<file path="config.mk">
export PLATFORM = ihp-sg13g2
export DESIGN_NAME = taus_seq
export DESIGN_NICKNAME = d
export VERILOG_FILES = /design/src/rtl/taus_seq.sv
export SDC_FILE = /design/constraint.sdc
export NUM_CORES = 1
export LEC_CHECK = 0
export BUFFER_PORTS_ARGS = -buffer_cell sg13g2_buf_2
export CORE_ASPECT_RATIO = 1.75
export CORE_UTILIZATION = 48
export CTS_BUF_LIST = sg13g2_buf_4 sg13g2_buf_8
export DETAILED_ROUTE_END_ITERATION = 8
export PLACE_DENSITY = 0.86
export SYNTH_ARGS = -nofsm -noshare
export SYNTH_HDL_FRONTEND = slang
export SYNTH_SLANG_ARGS = --single-unit
</file>
<file path="constraint.sdc">
create_clock -name clk -period 1.6 [get_ports clk]
set_clock_uncertainty 0.05 [all_clocks]
set_input_delay 0.32 -clock clk [delete_from_list [all_inputs] [get_ports clk]]
set_output_delay 0.32 -clock clk [all_outputs]
set_load 0.05 [all_outputs]
</file>
<file path="src/rtl/taus_seq.sv">
// taus_seq -- sequencer for an external three-component Tausworthe generator.
//
// Captures and sanitises a seed triple, loads it into the generator, then
// streams uniform samples out over a valid/ready interface. A burst is either
// a fixed length or continuous until stop. The generator is never reseeded
// between bursts, so consecutive bursts continue one sequence.
//
// Ports
//   clk, rst                 clock, asynchronous active-low reset
//   seed_valid/seed_ready    seed load handshake, seed0..seed2 payload
//   start, stop, burst_len   run control (burst_len 0 = continuous)
//   taus_seed0..2            seed triple presented to the generator
//   taus_load, taus_adv      generator load / advance strobes
//   taus_out                 generator output, valid the cycle after a strobe
//   u_data/u_valid/u_ready   uniform sample stream
//   busy, done, seed_fixed   status flags
//   sample_cnt               samples issued in the current run
module taus_seq #(
    parameter logic [31:0] DEF_S0 = 32'd4660,
    parameter logic [31:0] DEF_S1 = 32'd22136,
    parameter logic [31:0] DEF_S2 = 32'd39612,
    parameter int          CNT_W  = 16
) (
    input  logic             clk,
    input  logic             rst,
    input  logic             seed_valid,
    output logic             seed_ready,
    input  logic [31:0]      seed0,
    input  logic [31:0]      seed1,
    input  logic [31:0]      seed2,
    input  logic             start,
    input  logic             stop,
    input  logic [CNT_W-1:0] burst_len,
    output logic [31:0]      taus_seed0,
    output logic [31:0]      taus_seed1,
    output logic [31:0]      taus_seed2,
    output logic             taus_load,
    output logic             taus_adv,
    input  logic [31:0]      taus_out,
    output logic [31:0]      u_data,
    output logic             u_valid,
    input  logic             u_ready,
    output logic             busy,
    output logic             done,
    output logic             seed_fixed,
    output logic [CNT_W-1:0] sample_cnt
);

    typedef enum logic [2:0] {
        S_IDLE,
        S_LOAD,
        S_READY,
        S_RUN,
        S_DRAIN
    } state_t;

    localparam logic [CNT_W-1:0] ONE = {{(CNT_W-1){1'b0}}, 1'b1};

    state_t           r_state, w_next;
    logic [31:0]      r_s0, r_s1, r_s2;
    logic             r_fixed;
    logic [31:0]      r_u_data;
    logic             r_u_valid;
    logic [CNT_W-1:0] r_cnt, r_issued, r_burst;
    logic             r_done;

    logic             w_cap, w_issue, w_last, w_start;
    logic             w_fix0, w_fix1, w_fix2;

    assign w_cap   = seed_valid && seed_ready;
    assign w_start = (r_state == S_READY) && !w_cap && start;

    // Seeds below these limits would leave a Tausworthe component stuck.
    assign w_fix0 = seed0 < 32'd2;
    assign w_fix1 = seed1 < 32'd8;
    assign w_fix2 = seed2 < 32'd16;

    // Issue only when the output slot is free (or being emptied this cycle).
    assign w_issue = (r_state == S_RUN) && (!r_u_valid || u_ready) &&
                     (r_burst == '0 || r_issued < r_burst) && !stop;
    assign w_last  = w_issue && (r_burst != '0) && (r_issued + ONE == r_burst);

    always_comb begin
        w_next = r_state;
        case (r_state)
            S_IDLE:  if (w_cap) w_next = S_LOAD;
            S_LOAD:  w_next = S_READY;
            S_READY: begin
                if (w_cap)      w_next = S_LOAD;
                else if (start) w_next = S_RUN;
            end
            S_RUN:   if (w_last || stop) w_next = S_DRAIN;
            S_DRAIN: if (!r_u_valid) w_next = S_READY;
            default: w_next = S_IDLE;
        endcase
    end

    always_ff @(posedge clk or negedge rst) begin
        if (!rst) begin
            r_state   <= S_IDLE;
            r_s0      <= DEF_S0;
            r_s1      <= DEF_S1;
            r_s2      <= DEF_S2;
            r_fixed   <= 1'b0;
            r_u_data  <= '0;
            r_u_valid <= 1'b0;
            r_cnt     <= '0;
            r_issued  <= '0;
            r_burst   <= '0;
            r_done    <= 1'b0;
        end else begin
            r_state <= w_next;
            // done marks only the READY cycle entered from DRAIN.
            r_done  <= (r_state == S_DRAIN) && !r_u_valid;

            if (w_cap) begin
                r_s0    <= w_fix0 ? DEF_S0 : seed0;
                r_s1    <= w_fix1 ? DEF_S1 : seed1;
                r_s2    <= w_fix2 ? DEF_S2 : seed2;
                r_fixed <= w_fix0 || w_fix1 || w_fix2;
            end

            if (w_start) begin
                r_burst  <= burst_len;
                r_cnt    <= '0;
                r_issued <= '0;
            end

            if (w_issue) begin
                r_u_data  <= taus_out;
                r_u_valid <= 1'b1;
                r_cnt     <= r_cnt + ONE;
                r_issued  <= r_issued + ONE;
            end else if (r_u_valid && u_ready) begin
                r_u_valid <= 1'b0;
            end
        end
    end

    assign seed_ready = (r_state == S_IDLE) || (r_state == S_READY);
    assign busy       = (r_state == S_LOAD) || (r_state == S_RUN) || (r_state == S_DRAIN);
    assign taus_load  = (r_state == S_LOAD);
    assign taus_adv   = w_issue;
    assign taus_seed0 = r_s0;
    assign taus_seed1 = r_s1;
    assign taus_seed2 = r_s2;
    assign u_data     = r_u_data;
    assign u_valid    = r_u_valid;
    assign done       = r_done;
    assign seed_fixed = r_fixed;
    assign sample_cnt = r_cnt;

endmodule
</file>
<file path="ihp-sg13g2_excerpts/config.mk">
# Some lines of ihp-sg13g2/config.mk
# A value set with ?= is a default, which the design's own settings replace.
export DONT_USE_CELLS += \
sg13g2_lgcp_1 \
sg13g2_sighold \
sg13g2_slgcp_1 \
sg13g2_dfrbp_2
export IO_PLACER_V ?= Metal2
export IO_PLACER_H ?= Metal3
export CORE_MARGIN ?= 17.5
export PLACE_DENSITY ?= 0.65
export MIN_ROUTING_LAYER    ?= Metal2
export MAX_ROUTING_LAYER    ?= Metal5
</file>
<file path="ihp-sg13g2_excerpts/tech.lef">
# Some lines of ihp-sg13g2/lef/sg13g2_tech.lef
LAYER Metal2
  TYPE ROUTING ;
  DIRECTION VERTICAL ;
  PITCH 0.48 ;
  WIDTH 0.20 ;
END Metal2
LAYER Metal3
  TYPE ROUTING ;
  DIRECTION HORIZONTAL ;
  PITCH 0.42 ;
  WIDTH 0.20 ;
END Metal3
LAYER Metal4
  TYPE ROUTING ;
  DIRECTION VERTICAL ;
  PITCH 0.48 ;
  WIDTH 0.20 ;
END Metal4
LAYER Metal5
  TYPE ROUTING ;
  DIRECTION HORIZONTAL ;
  PITCH 0.42 ;
  WIDTH 0.20 ;
END Metal5
# Some lines of ihp-sg13g2/lef/sg13g2_stdcell.lef
SITE CoreSite
  CLASS CORE ;
  SIZE 0.48 BY 3.78 ;
END CoreSite
</file>
<file path="ihp-sg13g2_excerpts/setRC.tcl">
# Some lines of ihp-sg13g2/setRC.tcl
# Resistance in kohm and capacitance in pF, per um of wire. Final timing uses extracted values instead.
set_layer_rc -layer Metal2 -resistance 2.53519E-03 -capacitance 1.69121E-04
set_layer_rc -layer Metal3 -resistance 1.54329E-03 -capacitance 1.82832E-04
set_layer_rc -layer Metal4 -resistance 6.31424E-04 -capacitance 1.66454E-04
set_layer_rc -layer Metal5 -resistance 6.84051E-04 -capacitance 8.57431E-05
set_wire_rc -signal -resistance 2.07259E-03 -capacitance 1.73072E-04
set_wire_rc -clock -resistance 2.48603E-03 -capacitance 1.44812E-04
</file>
<file path="ihp-sg13g2_excerpts/cells.lib">
/* Excerpt of the cell library that the flow read, with its values unchanged. It holds, for a
   selection of cell families, the type with the most total area after synthesis (run 1). Some cells
   of the worst setup path after layout (run 1) are included. Some of that path's arcs have their
   delay table, with only the index points near the path's slews and loads. Where several tables fit
   an arc's edges, the slowest sets its delay; tables that set no delay on this path are left out.
   Everything else is left out. */
/* ihp-sg13g2/lib/sg13g2_stdcell_typ_1p20V_25C.lib */
library (sg13g2_stdcell_typ_1p20V_25C) {
  delay_model : table_lookup;
  capacitive_load_unit (1,pf);
  leakage_power_unit : "1pW";
  time_unit : "1ns";
  voltage_unit : "1V";
  nom_temperature : 25;
  nom_voltage : 1.2;
  operating_conditions (sg13g2_stdcell_typ_1p20V_25C) {
    process : 1;
    temperature : 25;
    voltage : 1.2;
  }
  lu_table_template (TIMING_DELAY_7x7ds1) {
    variable_1 : input_net_transition;
    variable_2 : total_output_net_capacitance;
  }
  cell (sg13g2_a21o_1) {
    area : 12.7008;
    cell_leakage_power : 158.296;
    pin (X) {
      direction : "output";
      function : "((A1*A2)+B1)";
      max_capacitance : 0.3;
    }
    pin (A1) {
      direction : "input";
      capacitance : 0.00271758;
      rise_capacitance : 0.00270998;
      fall_capacitance : 0.00272519;
    }
    pin (A2) {
      direction : "input";
      capacitance : 0.00280734;
      rise_capacitance : 0.00285139;
      fall_capacitance : 0.00276328;
    }
    pin (B1) {
      direction : "input";
      capacitance : 0.00263163;
      rise_capacitance : 0.00269596;
      fall_capacitance : 0.00256731;
    }
  }
  cell (sg13g2_a221oi_1) {
    area : 14.5152;
    pin (Y) {
      direction : "output";
      function : "!((A1*A2)+(B1*B2)+C1)";
      max_capacitance : 0.3;
      timing () {
        related_pin : "B1";
        timing_sense : negative_unate;
        timing_type : combinational;
        when : "(A1 * !A2 * B2 * !C1)";
        cell_rise (TIMING_DELAY_7x7ds1) {
          index_1 ("0.0186, 0.0966");
          index_2 ("0.001, 0.0234, 0.039");
          values ( \
            "0.0954356, 0.296232, 0.433787", \
            "0.122105, 0.32595, 0.464102" \
          );
        }
      }
    }
    pin (A1) {
      direction : "input";
      capacitance : 0.00296655;
      rise_capacitance : 0.00294125;
      fall_capacitance : 0.00299185;
    }
    pin (A2) {
      direction : "input";
      capacitance : 0.00300247;
      rise_capacitance : 0.00305076;
      fall_capacitance : 0.00295419;
    }
    pin (B1) {
      direction : "input";
      capacitance : 0.00292453;
      rise_capacitance : 0.00291621;
      fall_capacitance : 0.00293285;
    }
    pin (B2) {
      direction : "input";
      capacitance : 0.00302059;
      rise_capacitance : 0.00308525;
      fall_capacitance : 0.00295594;
    }
    pin (C1) {
      direction : "input";
      capacitance : 0.0028559;
      rise_capacitance : 0.00293337;
      fall_capacitance : 0.00277843;
    }
  }
  cell (sg13g2_and3_1) {
    area : 12.7008;
    pin (X) {
      direction : "output";
      function : "(A*B*C)";
      max_capacitance : 0.3;
      timing () {
        related_pin : "C";
        timing_sense : positive_unate;
        timing_type : combinational;
        cell_fall (TIMING_DELAY_7x7ds1) {
          index_1 ("0.0186, 0.0966, 0.174");
          index_2 ("0.001, 0.0234");
          values ( \
            "0.0691248, 0.127808", \
            "0.107598, 0.167", \
            "0.133672, 0.194448" \
          );
        }
      }
    }
    pin (A) {
      direction : "input";
      capacitance : 0.00253572;
      rise_capacitance : 0.0025286;
      fall_capacitance : 0.00254283;
    }
    pin (B) {
      direction : "input";
      capacitance : 0.00251441;
      rise_capacitance : 0.00255653;
      fall_capacitance : 0.00247229;
    }
    pin (C) {
      direction : "input";
      capacitance : 0.00252248;
      rise_capacitance : 0.00257661;
      fall_capacitance : 0.00246835;
    }
  }
  cell (sg13g2_buf_2) {
    area : 9.072;
    pin (X) {
      direction : "output";
      function : "A";
      max_capacitance : 0.6;
      timing () {
        related_pin : "A";
        timing_sense : positive_unate;
        timing_type : combinational;
        cell_fall (TIMING_DELAY_7x7ds1) {
          index_1 ("0.0186, 0.0966");
          index_2 ("0.001, 0.0468, 0.078");
          values ( \
            "0.0610477, 0.122568, 0.157706", \
            "0.0973287, 0.160149, 0.195372" \
          );
        }
      }
    }
    pin (A) {
      direction : "input";
      capacitance : 0.00261926;
      rise_capacitance : 0.002663;
      fall_capacitance : 0.00257552;
    }
  }
  cell (sg13g2_dfrbpq_1) {
    area : 48.9888;
    cell_leakage_power : 510.516;
    pin (Q) {
      direction : "output";
      function : "IQ";
      max_capacitance : 0.3;
    }
    pin (CLK) {
      direction : "input";
      capacitance : 0.00276968;
      rise_capacitance : 0.00296935;
      fall_capacitance : 0.00253673;
    }
    pin (D) {
      direction : "input";
      capacitance : 0.00141962;
      rise_capacitance : 0.00140953;
      fall_capacitance : 0.00142972;
    }
    pin (RESET_B) {
      direction : "input";
      capacitance : 0.00508666;
      rise_capacitance : 0.00509659;
      fall_capacitance : 0.00507838;
    }
    ff (IQ,IQN) {
      clear : "RESET_B'";
      clocked_on : "CLK";
      next_state : "D";
    }
  }
  cell (sg13g2_dfrbpq_2) {
    area : 50.8032;
    pin (Q) {
      direction : "output";
      function : "IQ";
      max_capacitance : 0.6;
      timing () {
        related_pin : "CLK";
        timing_sense : non_unate;
        timing_type : rising_edge;
        cell_fall (TIMING_DELAY_7x7ds1) {
          index_1 ("0.0186, 0.0966");
          index_2 ("0.001, 0.0468");
          values ( \
            "0.166796, 0.229169", \
            "0.204373, 0.266674" \
          );
        }
      }
    }
    pin (CLK) {
      direction : "input";
      capacitance : 0.00277906;
      rise_capacitance : 0.00297907;
      fall_capacitance : 0.00254571;
    }
    pin (D) {
      direction : "input";
      capacitance : 0.00142328;
      rise_capacitance : 0.00141333;
      fall_capacitance : 0.00143324;
    }
    pin (RESET_B) {
      direction : "input";
      capacitance : 0.00513072;
      rise_capacitance : 0.00514108;
      fall_capacitance : 0.00512209;
    }
    ff (IQ,IQN) {
      clear : "RESET_B'";
      clocked_on : "CLK";
      next_state : "D";
    }
  }
  cell (sg13g2_mux2_1) {
    area : 18.144;
    cell_leakage_power : 246.339;
    pin (X) {
      direction : "output";
      function : "(!S*A0)+(S*A1)";
      max_capacitance : 0.3;
    }
    pin (A0) {
      direction : "input";
      capacitance : 0.00278055;
      rise_capacitance : 0.00282301;
      fall_capacitance : 0.00273808;
    }
    pin (A1) {
      direction : "input";
      capacitance : 0.00288461;
      rise_capacitance : 0.0029269;
      fall_capacitance : 0.00284232;
    }
    pin (S) {
      direction : "input";
      capacitance : 0.00505031;
      rise_capacitance : 0.00509659;
      fall_capacitance : 0.00500403;
    }
  }
  cell (sg13g2_nand3_1) {
    area : 9.072;
    cell_leakage_power : 87.1848;
    pin (Y) {
      direction : "output";
      function : "!(A*B*C)";
      max_capacitance : 0.3;
    }
    pin (A) {
      direction : "input";
      capacitance : 0.00287977;
      rise_capacitance : 0.00291574;
      fall_capacitance : 0.0028438;
    }
    pin (B) {
      direction : "input";
      capacitance : 0.00300949;
      rise_capacitance : 0.00311491;
      fall_capacitance : 0.00290407;
    }
    pin (C) {
      direction : "input";
      capacitance : 0.00297917;
      rise_capacitance : 0.00310025;
      fall_capacitance : 0.00285809;
    }
  }
  cell (sg13g2_nand3b_1) {
    area : 12.7008;
    pin (Y) {
      direction : "output";
      function : "!(!A_N*B*C)";
      max_capacitance : 0.3;
      timing () {
        related_pin : "A_N";
        timing_sense : positive_unate;
        timing_type : combinational;
        cell_fall (TIMING_DELAY_7x7ds1) {
          index_1 ("0.0186, 0.0966");
          index_2 ("0.001, 0.0234, 0.039");
          values ( \
            "0.0761481, 0.214057, 0.307378", \
            "0.107709, 0.245637, 0.339225" \
          );
        }
      }
    }
    pin (A_N) {
      direction : "input";
      capacitance : 0.00222256;
      rise_capacitance : 0.00225252;
      fall_capacitance : 0.00219259;
    }
    pin (B) {
      direction : "input";
      capacitance : 0.00297309;
      rise_capacitance : 0.00307879;
      fall_capacitance : 0.00286738;
    }
    pin (C) {
      direction : "input";
      capacitance : 0.00298984;
      rise_capacitance : 0.00311115;
      fall_capacitance : 0.00286853;
    }
  }
}
</file>
# Word-level counts from Yosys, hierarchy flattened
# Cells that the tools add are included.
totals:
  regBits: 182
  out_inout_bits: 151
  inputBits: 150
  elab_cells: 67
op_classes:
  n_lt_le_gt_ge: 4
  n_addsub: 2
  muxes: 14
  n_eq_ne: 9
  n_reduce_logical: 27
op_table:
  columns: ["op", "count"]
  rows:
  - ["2-to-1 mux 32 bit", 3]
  - ["2-to-1 mux 16 bit", 3]
  - ["adder 16 x 1 -> 16 bit (second input constant)", 2]
  - ["less-than comparator 32 x 2 -> 1 bit (second input constant)", 1]
  - ["less-than comparator 32 x 4 -> 1 bit (second input constant)", 1]
  - ["less-than comparator 32 x 5 -> 1 bit (second input constant)", 1]
  - ["equality test 16 bit", 1]
  - ["logical NOT 16 bit", 1]
  - ["less-than comparator 16 bit", 1]
  - ["nonzero test 16 bit", 1]
  - ["2-to-1 mux 3 bit", 5]
  - ["one-hot mux 3 bit (5 select lines)", 1]
  - ["logical AND 1 bit", 10]
  - ["logical OR 1 bit", 8]
  - ["equality test 3 x 2 -> 1 bit (second input constant)", 2]
  - ["!= test 2 bit (second input constant)", 2]
  - ["AND reduction 4 bit", 1]
  - ["nonzero test 2 bit", 2]
  - ["equality test 3 x 1 -> 1 bit (second input constant)", 1]
  - ["equality test 3 bit (second input constant)", 1]
  - ["logical NOT 1 bit", 3]
  - ["logical NOT 3 bit", 1]
  - ["!= test 3 bit (second input constant)", 1]
  - ["2-to-1 mux 1 bit", 2]
  - ["!= test 2 x 1 -> 1 bit (second input constant)", 1]

# Logic depth before layout (Yosys ltp)
# Gate-level depths: netlist (run 1).
logic_depth:
  word_depth: 10
  ltp_mapped: 11
  mapped_depth_nobuf: 7

# Worst setup path before layout (run 1)
# OpenSTA, ideal clock, no wires.
synth_path:
  kind: "register -> register"
  start: "register r_cnt[0] (netlist: sample_cnt[0])"
  end: "register r_cnt[14] (netlist: sample_cnt[14])"
  setup_slack_ns: -0.167
  arrival_time_ns: 1.595
  period_less_slack_ns: 1.767
  setup_time_ns: 0.122
  path_buffers: 2
  stages_incl_launch_ff: 9
  required_ns: 1.428
  cell_sequence: "dfrbpq_1 buf_8 nand4_1 nor4_2 and4_1 buf_8 nand4_1 nor3_1 mux2_1"
synth_via:
  elab_chain_cells: 2
synth_lines:
  columns: ["element", "line", "source"]
  rows:
  - ["start: declaration", "64", "logic [CNT_W-1:0] r_cnt, r_issued, r_burst;"]
  - ["start signal: assignment", "132", "r_cnt <= r_cnt + ONE;"]
  - ["adder 16 x 1 -> 16 bit", "132", null]
  - ["2-to-1 mux 16 bit", "129", "if (w_issue) begin"]
# No other way between the ends.
# A chain may end at the register's enable or synchronous reset.

# Worst setup path in the final report (run 1)
layout_path:
  start: "register r_burst[12]"
  end: "output port taus_adv"
layout_via:
  elab_chain_cells: 4
  word_cells_on_any_way: 5
layout_lines:
  columns: ["element", "line", "source"]
  rows:
  - ["start: declaration", "64", null]
  - ["start signal: assignment", "124", "r_burst <= burst_len;"]
  - ["less-than comparator 16 bit / logical NOT 16 bit (equally long branches)", "80", "(r_burst == '0 || r_issued < r_burst) && !stop;"]
  - ["logical OR 1 bit (*)", "80", null]
  - ["logical AND 1 bit (*)", "79", "assign w_issue = (r_state == S_RUN) && (!r_u_valid || u_ready) &&"]
  - ["logical AND 1 bit (*)", "80", null]
  - ["end: declaration", "38", "output logic taus_adv,"]
# Every way passes the cells marked *; elsewhere a longest branch is shown, timed or not.

# The excerpt's cells in the synthesized netlist (run 1)
synth_cells_by_type:
  columns: ["cell", "count", "total_area_um2"]
  rows:
  - ["dfrbpq_1", 182, 8916.0]
  - ["mux2_1", 123, 2231.7]
  - ["a21o_1", 46, 584.2]
  - ["nand3_1", 36, 326.6]
  - ["buf_2", 20, 181.4]
  - ["nand3b_1", 13, 165.1]
  - ["a221oi_1", 11, 159.7]
  - ["and3_1", 3, 38.1]
  - ["other types (24)", 373, 3497.9]
  - ["all cells", 807, 16100.7]

# Slew, load and delay along the final worst setup path (run 1)
# Loads are pin plus wire capacitance. Wire resistance can move a delay away from a plain table lookup.
layout_launch:
  kind: "register -> output"
  launch_clock_arrival_ns: 0.3062
layout_arcs:
  columns: ["cell", "arc", "edges", "input_wire_delay_ns", "input_transition_ns", "fanout", "load_cap_pF", "arc_delay_ns", "t_out_ns"]
  rows:
  - ["dfrbpq_2", "CLK -> Q", "rise -> fall", 0.0000, 0.0323, 3, 0.0146, 0.1918, 0.4980]
  - ["nand3b_1", "A_N -> Y", "fall -> fall", 0.0003, 0.0354, 2, 0.0070, 0.1197, 0.6180]
  - ["buf_2", "A -> X", "fall -> fall", 0.0001, 0.0836, 1, 0.0093, 0.1025, 0.7206]
  - ["and3_1", "C -> X", "fall -> fall", 0.0002, 0.0289, 1, 0.0048, 0.0840, 0.8048]
  - ["o21ai_1", "A2 -> Y", "fall -> rise", 0.0000, 0.0269, 2, 0.0096, 0.1224, 0.9272]
  - ["buf_1", "A -> X", "rise -> rise", 0.0001, 0.1264, 1, 0.0107, 0.1197, 1.0470]
  - ["nand2_2", "A -> Y", "rise -> fall", 0.0002, 0.0545, 1, 0.0065, 0.0505, 1.0978]
  - ["a221oi_1", "B1 -> Y", "fall -> rise", 0.0001, 0.0372, 1, 0.0161, 0.2376, 1.3354]
  - ["buf_2", "A -> X", "rise -> rise", 0.0004, 0.2584, 2, 0.0140, 0.1580, 1.4938]
  - ["nor2_2", "A -> Y", "rise -> fall", 0.0002, 0.0477, 2, 0.0224, 0.0646, 1.5587]
  - ["buf_8", "A -> X", "fall -> fall", 0.0003, 0.0844, 1, 0.0546, 0.1131, 1.6720]
layout_capture:
  arrival_time_ns: 1.6730
  required_ns: 1.2300
  setup_slack_ns: -0.4430

==> run_results.csv, run 1 <==
group,metric,value,unit
run_status,status,"complete, but fails checks",
run_status,failed_checks,"max-fanout violations, negative setup slack",
clocking,htreeDepth,5,
placed_design,dp_hpwl,34600,um
sta,rsz0062_at_grt,"true",
global_routing,overflow,0,
die,io_pins,301,
power,vdd_drop_max,8.99,mV
global_routing,metal3_usage,0.161,
min_path,hp-class,"in2reg",
route,wl_per_cell,33.7,um
global_routing,grt.total_usage,0.121,
global_routing,grt_pass1_vias,8306,
synth,synth_area,16100,um2
sta,hold_violations,0,
synth,ys_seq_area_frac,0.554,
global_routing,metal2_usage,0.337,
sta,slew_viol_final,0,
clocking,cts_sinks,182,
route,antenna_left,0,
layout,area_growth,34.2,%
clocking,clock_latency,0.31,ns
layout,antenna_cells,0,
sta,setup_viol,68,
sta,post-route-min-period,2.04,ns
clocking,cts.clk_slew.worst_paths,0.03,ns
placed_design,dp_cells,1247,
die,die_area,48100,um2
setup_path,r2r-start,"r_burst[12]",
sta,worst_slack,-0.443,ns
setup_path,cpMostUsedCell,"buf_2",
layout,fillers,1436,
global_routing,use_metal4,0.0103,
global_routing,antenna_found_initial,0,
route,avgViaCountPerCell,6.47,
global_routing,grt_first_pass_wirelength,65400,um
clocking,cts_buffers,49,
synth,synth_cell_types,32,
setup_path,reg2reg_depth,13,
synth,syn_avg_cell_area,20.0,um2
sta,worstMarginPinSlew,0.279,ns
sta,fanout_violations,1,
die,die_x,173,um
setup_path,path_cells,"nand3b_1 -> buf_2 -> and3_1 -> o21ai_1 -> buf_1 -> nand2_2 -> a221oi_1 -> buf_2 -> nor2_2 -> buf_8",
clocking,root_buffer,"buf_8",
setup_path,cp.arrival,1.67,ns
route,initialDrtViolationCount,721,
layout,fin_cells,1326,
synth,synth_warnings,1,
route,drcViolationCount,0,
setup_path,worst_path_max_delay_cell,"a221oi_1",
layout,drive_above_1_share,0.327,
die,initial_core_util,0.491,
route,wl,44600,um
synth,syn_inst,807,
setup_path,start_kind,"flop",
clocking,cts.path.max_buffers,3,
layout,nets,1467,
layout,final_cell_mix,"buf_2, buf_1, dfrbpq_1, mux2_1, buf_8",
job,max-cap-violations,0,
die,core_region_area,32800,um2
die,taps,0,
sta,fin_crit_sh,1.28,
placed_design,gp_congestion,0.600,
global_routing,top_usage_layer,"Metal2",
route,vias,8582,
synth,syn-num-nets,957,
setup_path,critical_path.max_fanout,3,
sta,setup-tns-final,-16.39,ns
clocking,cts_tree,"built",
layout,regArea,8940,um2
setup_path,reg2reg_setup_slack,-0.34,ns
setup_path,cp-end-kind,"output port",
placed_design,io_buffer_count,300,
sta,slew_headroom,0.889,
setup_path,cp.required,1.23,ns
sta,fmax,0.489,GHz
layout,multiInputGateArea,6380,um2
setup_path,crit_type,"reg2out",
route,drt_pass1_iterations,5,
layout,final_common_cell,"buf_2",
die,row_count,63,
synth,ys_seq_elements,182,
setup_path,crit_path_start,"r_burst[12]",
die,die_y,277,um
power,p_per_area,1020,nW/um2
setup_path,rr_endpoint,"r_issued[8]",
setup_path,crit_path_end,"taus_adv",
global_routing,grt_start_max_net_pins,17,
power,power_leakage,0.894,uW
setup_path,critPathMaxStageDelay,0.24,ns
==> worst max-delay path: cells and delay by family, from the launching register on <==
| family | cells | cell delay (ns) |
|---|---|---|
| and+or+nand+nor | 4 | 0.31 |
| DFF | 1 | 0.19 |
| AOI/OAI and AO/OA | 2 | 0.36 |
| buffers and inverters | 4 | 0.49 |
==> synth_stat cells <==
cell type	count	area share
dfrbpq_1	182	0.55
mux2_1	123	0.14
a21o_1	46	0.036
inv_1	44	0.015
nand2_1	39	0.018
nand3_1	36	0.020
a21oi_1	33	0.019
buf_1	31	0.014
nor3_1	28	0.016
nor4_1	28	0.019
o21ai_1	28	0.016
nand2b_1	24	0.014
buf_2	20	0.011
nor2b_1	18	0.010
nor2_1	14	0.0063
nand3b_1	13	0.010
nand4_1	13	0.0088
a221oi_1	11	0.0099
or3_1	11	0.0087
and2_1	10	0.0056
a22oi_1	8	0.0054
xnor2_1	8	0.0072
and4_1	7	0.0063
buf_8	7	0.010
or2_1	6	0.0034
buf_4	5	0.0045
xor2_1	5	0.0045
and3_1	3	0.0024
nor4_2	3	0.0041
a21oi_2	1	0.00090
mux2_2	1	0.0012
or4_1	1	0.00090
==> per-stage QoR <==
| step | util | hold WS, ns | instance area, um2 | power [uW] | worst slack [ns] |
|---|---|---|---|---|---|
| finish | 0.659 | 0.112 | 21600 | 21900 | -0.443 |
| global route | 0.659 | 0.0714 | 21600 | 22700 | -0.520 |
| CTS | 0.654 | 0.0928 | 21400 | 21800 | -0.399 |
| detailed placement | 0.605 | 0.229 | 19800 | 17700 | -0.200 |
| global placement | 0.605 | 0.223 | 19800 | 17500 | -0.181 |
| floorplan | - | 0.213 | 16100 | 15000 | -0.0653 |
==> metal layers <==
layer / routed length [um] / vias up
Metal5: 0 / -
Metal3: 17300 / 500
Metal4: 3580 / 0
Metal2: 23800 / 4039
Metal1: - / 4043
==> worst min-delay path by stage <==
stage / from / to / slack (ns) / depth (start not counted)
finish: seed1[5] / taus_seed1[5] / 0.11 / 2
global route: seed1[5] / taus_seed1[5] / 0.07 / 2
CTS: seed1[5] / taus_seed1[5] / 0.09 / 2
detailed placement: taus_seed1[9] / taus_seed1[9] / 0.23 / 2
global placement: taus_seed1[14] / taus_seed1[14] / 0.22 / 2
floorplan: taus_seed1[10] / taus_seed1[10] / 0.21 / 2
==> state kept, by name, summed over array words and instances (netlist names) <==
register / flops
done: 1
sample_cnt: 16
u_valid: 1
taus_seed2: 32
u_data: 32
r_issued: 16
seed_fixed: 1
taus_seed1: 32
taus_seed0: 32
r_burst: 16
r_state: 3
==> logic make-up after synthesis <==
family | share of synthesized area
xor gates and xnor gates | 0.0117
AOI/OAI and AO/OA | 0.0869
and+or+nand+nor | 0.153
buffers and inverters | 0.0549
DFF | 0.554
muxes | 0.140
==> power by group <==
part,switching (uW),internal (uW),total (uW)
registers,748,8830,9570
clock network,1400,2270,3660
logic,5300,3410,8710
==> area by class of cell <==
class	count	share of cell area
clock buffers	49	0.0535
clock inverters	11	0.00277
inverters	44	0.0111
multi-input cells	518	0.296
flip-flops and latches	182	0.414
repair buffers	522	0.223
==> what timing repair did <==
action | in CTS | in global routing
setup endpoints to repair | 69 | 69
pin swaps | 13 | 16
setup buffers | 11 | 8
resized for setup | 44 | 22
hold buffers | 0 | 0
endpoints found under the hold margin | 0 | 0
(Power assumes the default switching activity.)
==> run 2, diff against run 1 <==
SETUP_SLACK_MARGIN = 0.3   (was not set)
==> run_results.csv, run 2 (synthesis gave the netlist of run 1 again) <==
group,metric,value,unit
run_status,status,"complete, but fails checks",
run_status,failed_checks,"max-fanout violations, negative setup slack",
layout,drive_above_1_share,0.334,
clocking,cts_tree,"built",
setup_path,cp.required,1.23,ns
power,power_leakage,0.887,uW
global_routing,overflow,0,
sta,fin_crit_sh,1.25,
clocking,htreeDepth,5,
route,vias,8208,
global_routing,grt.total_usage,0.113,
layout,nets,1460,
placed_design,gp_congestion,0.622,
route,routed-wl-metal4,2440,um
route,antenna_left,0,
route,initialDrtViolationCount,604,
route,wl_per_cell,31.4,um
route,top_layer_used,"Metal5",
die,row_count,63,
die,core_region_area,32800,um2
sta,hold_violations,0,
sta,fmax,0.498,GHz
die,die_y,277,um
layout,fillers,1453,
power,vdd_drop_max,12.6,mV
layout,area_growth,34.4,%
setup_path,start_kind,"flop",
die,taps,0,
global_routing,grt_first_pass_wirelength,61400,um
layout,final_cell_mix,"buf_2, dfrbpq_1, buf_1, mux2_1, buf_8",
clocking,cts.path.max_buffers,3,
clocking,cts_buffers,49,
route,metal2Wirelength,22300,um
layout,antenna_cells,0,
setup_path,cp-end-kind,"output port",
sta,setup-tns-final,-18.48,ns
route,drt_pass1_iterations,5,
route,dr_wl_metal3,16700,um
sta,slew_viol_final,0,
setup_path,worst_path_max_delay_cell,"a221oi_1",
layout,fin_cells,1318,
power,p_per_area,1010,nW/um2
die,io_pins,301,
die,initial_core_util,0.491,
sta,worst_slack,-0.406,ns
setup_path,crit_type,"reg2out",
sta,worstMarginPinSlew,0.327,ns
sta,rsz0062_at_grt,"true",
clocking,cts_sinks,182,
placed_design,io_buffer_count,300,
global_routing,grt_start_max_net_pins,17,
job,max-cap-violations,0,
clocking,root_buffer,"buf_8",
route,wl,41400,um
setup_path,cpMostUsedCell,"a221oi_1",
sta,slew_headroom,0.870,
clocking,clock_latency,0.31,ns
setup_path,path_cells,"nand2b_1 -> and4_1 -> nor4_2 -> a221oi_1 -> a221oi_1 -> buf_4 -> nor2_2 -> buf_8",
die,die_area,48100,um2
route,avgViaCountPerCell,6.23,
route,drcViolationCount,0,
setup_path,cp.arrival,1.64,ns
layout,postLayoutCoreUtil,0.660,
layout,final_common_cell,"buf_2",
sta,fanout_violations,1,
setup_path,critical_path.max_fanout,4,
min_path,hp-class,"in2reg",
clocking,holdBufCountCts,0,
placed_design,dp_cells,1220,
sta,setup_viol,69,
setup_path,critPathMaxStageDelay,0.24,ns
clocking,cts.clk_slew.worst_paths,0.03,ns
sta,post-route-min-period,2.01,ns
global_routing,antenna_found_initial,0,
global_routing,grt_pass1_vias,8274,
die,die_x,173,um
sta,fin_hold_ws,0.124,ns
placed_design,dp_hpwl,32400,um
run 2: cell types whose count changed in the layout (fill, tap and decap cells not counted), sizes merged:
cell  delta
buf      -7
inv      -1
run 2: through the flow:
step | setup slack (ns) | instance area, um2 | power [uW]
after floorplan | -0.0653 | 16300 | 15200
after global placement | -0.145 | 19700 | 17400
after global routing | -0.539 | 21600 | 22700
final | -0.406 | 21600 | 21900
after detailed placement | -0.223 | 19700 | 17600
after CTS | -0.403 | 21300 | 21600
run 2: final timing paths:
kind                               startpoint            end  slack [ns]  cells past startpoint
max in group asynchronous                 rst  taus_seed2[5]        0.65                      5
worst min-delay path                 seed1[3]  taus_seed1[3]        0.12                      2
worst max register to register    r_burst[12]     r_state[1]       -0.35                     18
min in group asynchronous                 rst     u_data[11]        0.29                      1
worst min register to register  taus_seed1[5]  taus_seed1[5]        0.24                      2
worst max-delay path              r_burst[15]       taus_adv       -0.41                      8
run 2: per-layer routing:
layer	vias to the layer above	GRT usage
Metal1	4035	-
Metal2	3835	0.306
Metal3	336	0.157
Metal4	2	0.00742
Metal5	-	0
run 2: worst max-delay path, delay by kind of cell, from the launching register on:
kind            cells  cell delay [ns]
simple gates        4             0.48
compound gates      2             0.37
buf+inv             2             0.28
flops               1             0.20
run 2: repair_timing:
action                     4_1_cts  5_1_grt
gates resized for setup         38       34
setup endpoints to repair      103      158
setup buffers                   25       14
pin swaps                       13        9
run 2: layout make-up:
cell class | instances | area [um2] | area share
timing repair buffer | 515 | 4860 | 0.224
sequential | 182 | 8930 | 0.413
clock inverter | 10 | 54.4 | 0.00251
inverter | 44 | 240 | 0.0111
multi-input combinational | 518 | 6410 | 0.296
clock buffer | 49 | 1160 | 0.0534
run 2: power by group:
group / switching, uW / internal [uW]
Sequential: 779 / 8820
Clock: 1360 / 2260
Combinational: 5180 / 3460
==> run 3, diff against run 2 <==
CORE_UTILIZATION = 47   (was 48)
CTS_BUF_LIST = sg13g2_buf_16   (was sg13g2_buf_4 sg13g2_buf_8)
PLACE_DENSITY = 0.85   (was 0.86)
==> run_results.csv, run 3 (synthesis gave the netlist of run 1 again) <==
group,metric,value,unit
power,vdd_drop_max,16.5,mV
global_routing,grt_pass1_vias,8579,
clocking,cts.clk_slew.worst_paths,0.02,ns
die,die_x,175,um
die,die_area,49000,um2
route,drt_pass1_iterations,5,
setup_path,cp-end-kind,"flop",
sta,fanout_violations,1,
layout,fin_area,23000,um2
clocking,root_buffer,"buf_16",
layout,fin_cells,1341,
global_routing,grt.total_usage,0.125,
clocking,cts.path.max_buffers,3,
setup_path,crit_type,"reg2reg",
route,antenna_left,0,
die,initial_core_util,0.478,
clocking,clock_latency,0.29,ns
sta,post-route-min-period,1.99,ns
route,avgViaCountPerCell,6.68,
setup_path,worst_path_max_delay_cell,"dfrbpq_2",
run_status,status,"complete, but fails checks",
placed_design,place_area,19800,um2
route,vias,8962,
global_routing,grt_first_pass_wirelength,68200,um
global_routing,antenna_found_initial,0,
setup_path,cp.arrival,2.11,ns
sta,slew_viol_final,0,
layout,final_cell_mix,"buf_2, buf_1, dfrbpq_1, mux2_1, inv_1",
setup_path,critPathMaxStageDelay,0.18,ns
sta,fmax,0.503,GHz
setup_path,path_cells,"nand2b_2 -> buf_1 -> buf_1 -> buf_1 -> buf_1 -> buf_1 -> buf_1 -> buf_1 -> buf_1 -> buf_1 -> buf_1 -> buf_1 -> buf_1 -> buf_1 -> buf_1 -> buf_1 -> buf_2 -> nand2_2 -> nor3_2 -> a21o_1 -> nor4_2 -> o21ai_1",
die,io_pins,301,
clocking,cts_buffers,49,
layout,drive_above_1_share,0.352,
setup_path,cp.required,1.72,ns
global_routing,overflow,0,
sta,rsz0062_at_grt,"true",
sta,worst_slack,-0.388,ns
die,taps,0,
power,p_per_area,1090,nW/um2
placed_design,dp_cells,1232,
route,wl,48800,um
route,initialDrtViolationCount,888,
placed_design,place_ws,-0.121,ns
sta,fin_crit_sh,1.24,
route,wl_per_cell,36.4,um
clocking,cts_sinks,182,
die,core_region_area,33700,um2
layout,nets,1481,
layout,final_common_cell,"buf_2",
power,fin_total_pwr,25000,uW
layout,area_growth,43.1,%
setup_path,start_kind,"flop",
placed_design,io_buffer_count,300,
sta,setup_viol,69,
sta,slew_headroom,0.851,
layout,antenna_cells,0,
sta,worstMarginPinSlew,0.375,ns
setup_path,r2r-start,"r_burst[15]",
setup_path,crit_path_start,"r_burst[15]",
setup_path,cpMostUsedCell,"buf_1",
placed_design,dp_hpwl,33900,um
die,die_y,280,um
placed_design,gp_congestion,0.600,
run_status,failed_checks,"max-fanout violations, negative setup slack",
clocking,cts_tree,"built",
global_routing,grt_start_max_net_pins,17,
power,power_leakage,0.903,uW
sta,hold_violations,0,
die,row_count,64,
clocking,htreeDepth,5,
layout,multiInputGateArea,6490,um2
job,max-cap-violations,0,
min_path,min-delay-start,"seed1[6]",
layout,regArea,8950,um2
min_path,hp-class,"in2reg",
route,drcViolationCount,0,
setup_path,critical_path.max_fanout,4,
layout,fillers,1374,
-- run 3: report_power, final --
part           switching, uW  total, uW  internal, uW
registers                902       9750          8850
logic                   5460       9020          3560
clock network           1810       6270          4460
total                   8180      25000         16900
-- run 3: critical path: cells and delay by family (launching register included) --
family,cells,cell delay (ns)
AO/OA/AOI/OAI,2,0.21
flip-flops,1,0.18
buffers and inverters,16,1.08
AND/OR/NAND/NOR,4,0.34
-- run 3: path summary, 6_finish.rpt --
| kind | end | slack [ns] | depth (start not counted) |
|---|---|---|---|
| hold reg to reg | taus_seed1[6] | 0.24 | 2 |
| min in group asynchronous | sample_cnt[12] | 0.39 | 2 |
| setup / recovery | r_state[0] | -0.39 | 22 |
| max in group asynchronous | r_burst[9] | 0.74 | 3 |
| setup reg to reg | r_state[0] | -0.39 | 22 |
| hold / removal | taus_seed1[6] | 0.14 | 2 |
-- run 3: routing by layer --
metal / routed length (um) / track usage / vias to the layer above
Metal5: 67 / 0 / -
Metal3: 20600 / 0.183 / 598
Metal4: 4560 / 0.0109 / 30
Metal1: - / - / 4083
Metal2: 23600 / 0.326 / 4251
-- run 3: cell type report --
cell class | instances | share of cell area
flip-flops and latches | 182 | 0.388
clock inverters | 12 | 0.00284
clock buffers | 49 | 0.0965
inverters | 44 | 0.0104
repair buffers | 536 | 0.220
multi-input cells | 518 | 0.282
-- run 3: per-stage QoR --
| step | setup TNS (ns) | hold WS [ns] | utilization |
|---|---|---|---|
| detailed placement | -5.50 | 0.230 | 0.588 |
| floorplan | -0.197 | 0.213 | - |
| global route | -24.76 | 0.0979 | 0.684 |
| CTS | -11.55 | 0.112 | 0.672 |
| global placement | -3.88 | 0.224 | 0.588 |
| finish | -17.16 | 0.136 | 0.684 |
-- run 3: timing repair --
| action | in CTS | in global routing |
|---|---|---|
| gates resized for setup | 55 | 53 |
| setup buffers | 29 | 19 |
| setup endpoints to repair | 120 | 140 |
| hold buffers | 0 | 0 |
| pin swaps | 8 | 12 |
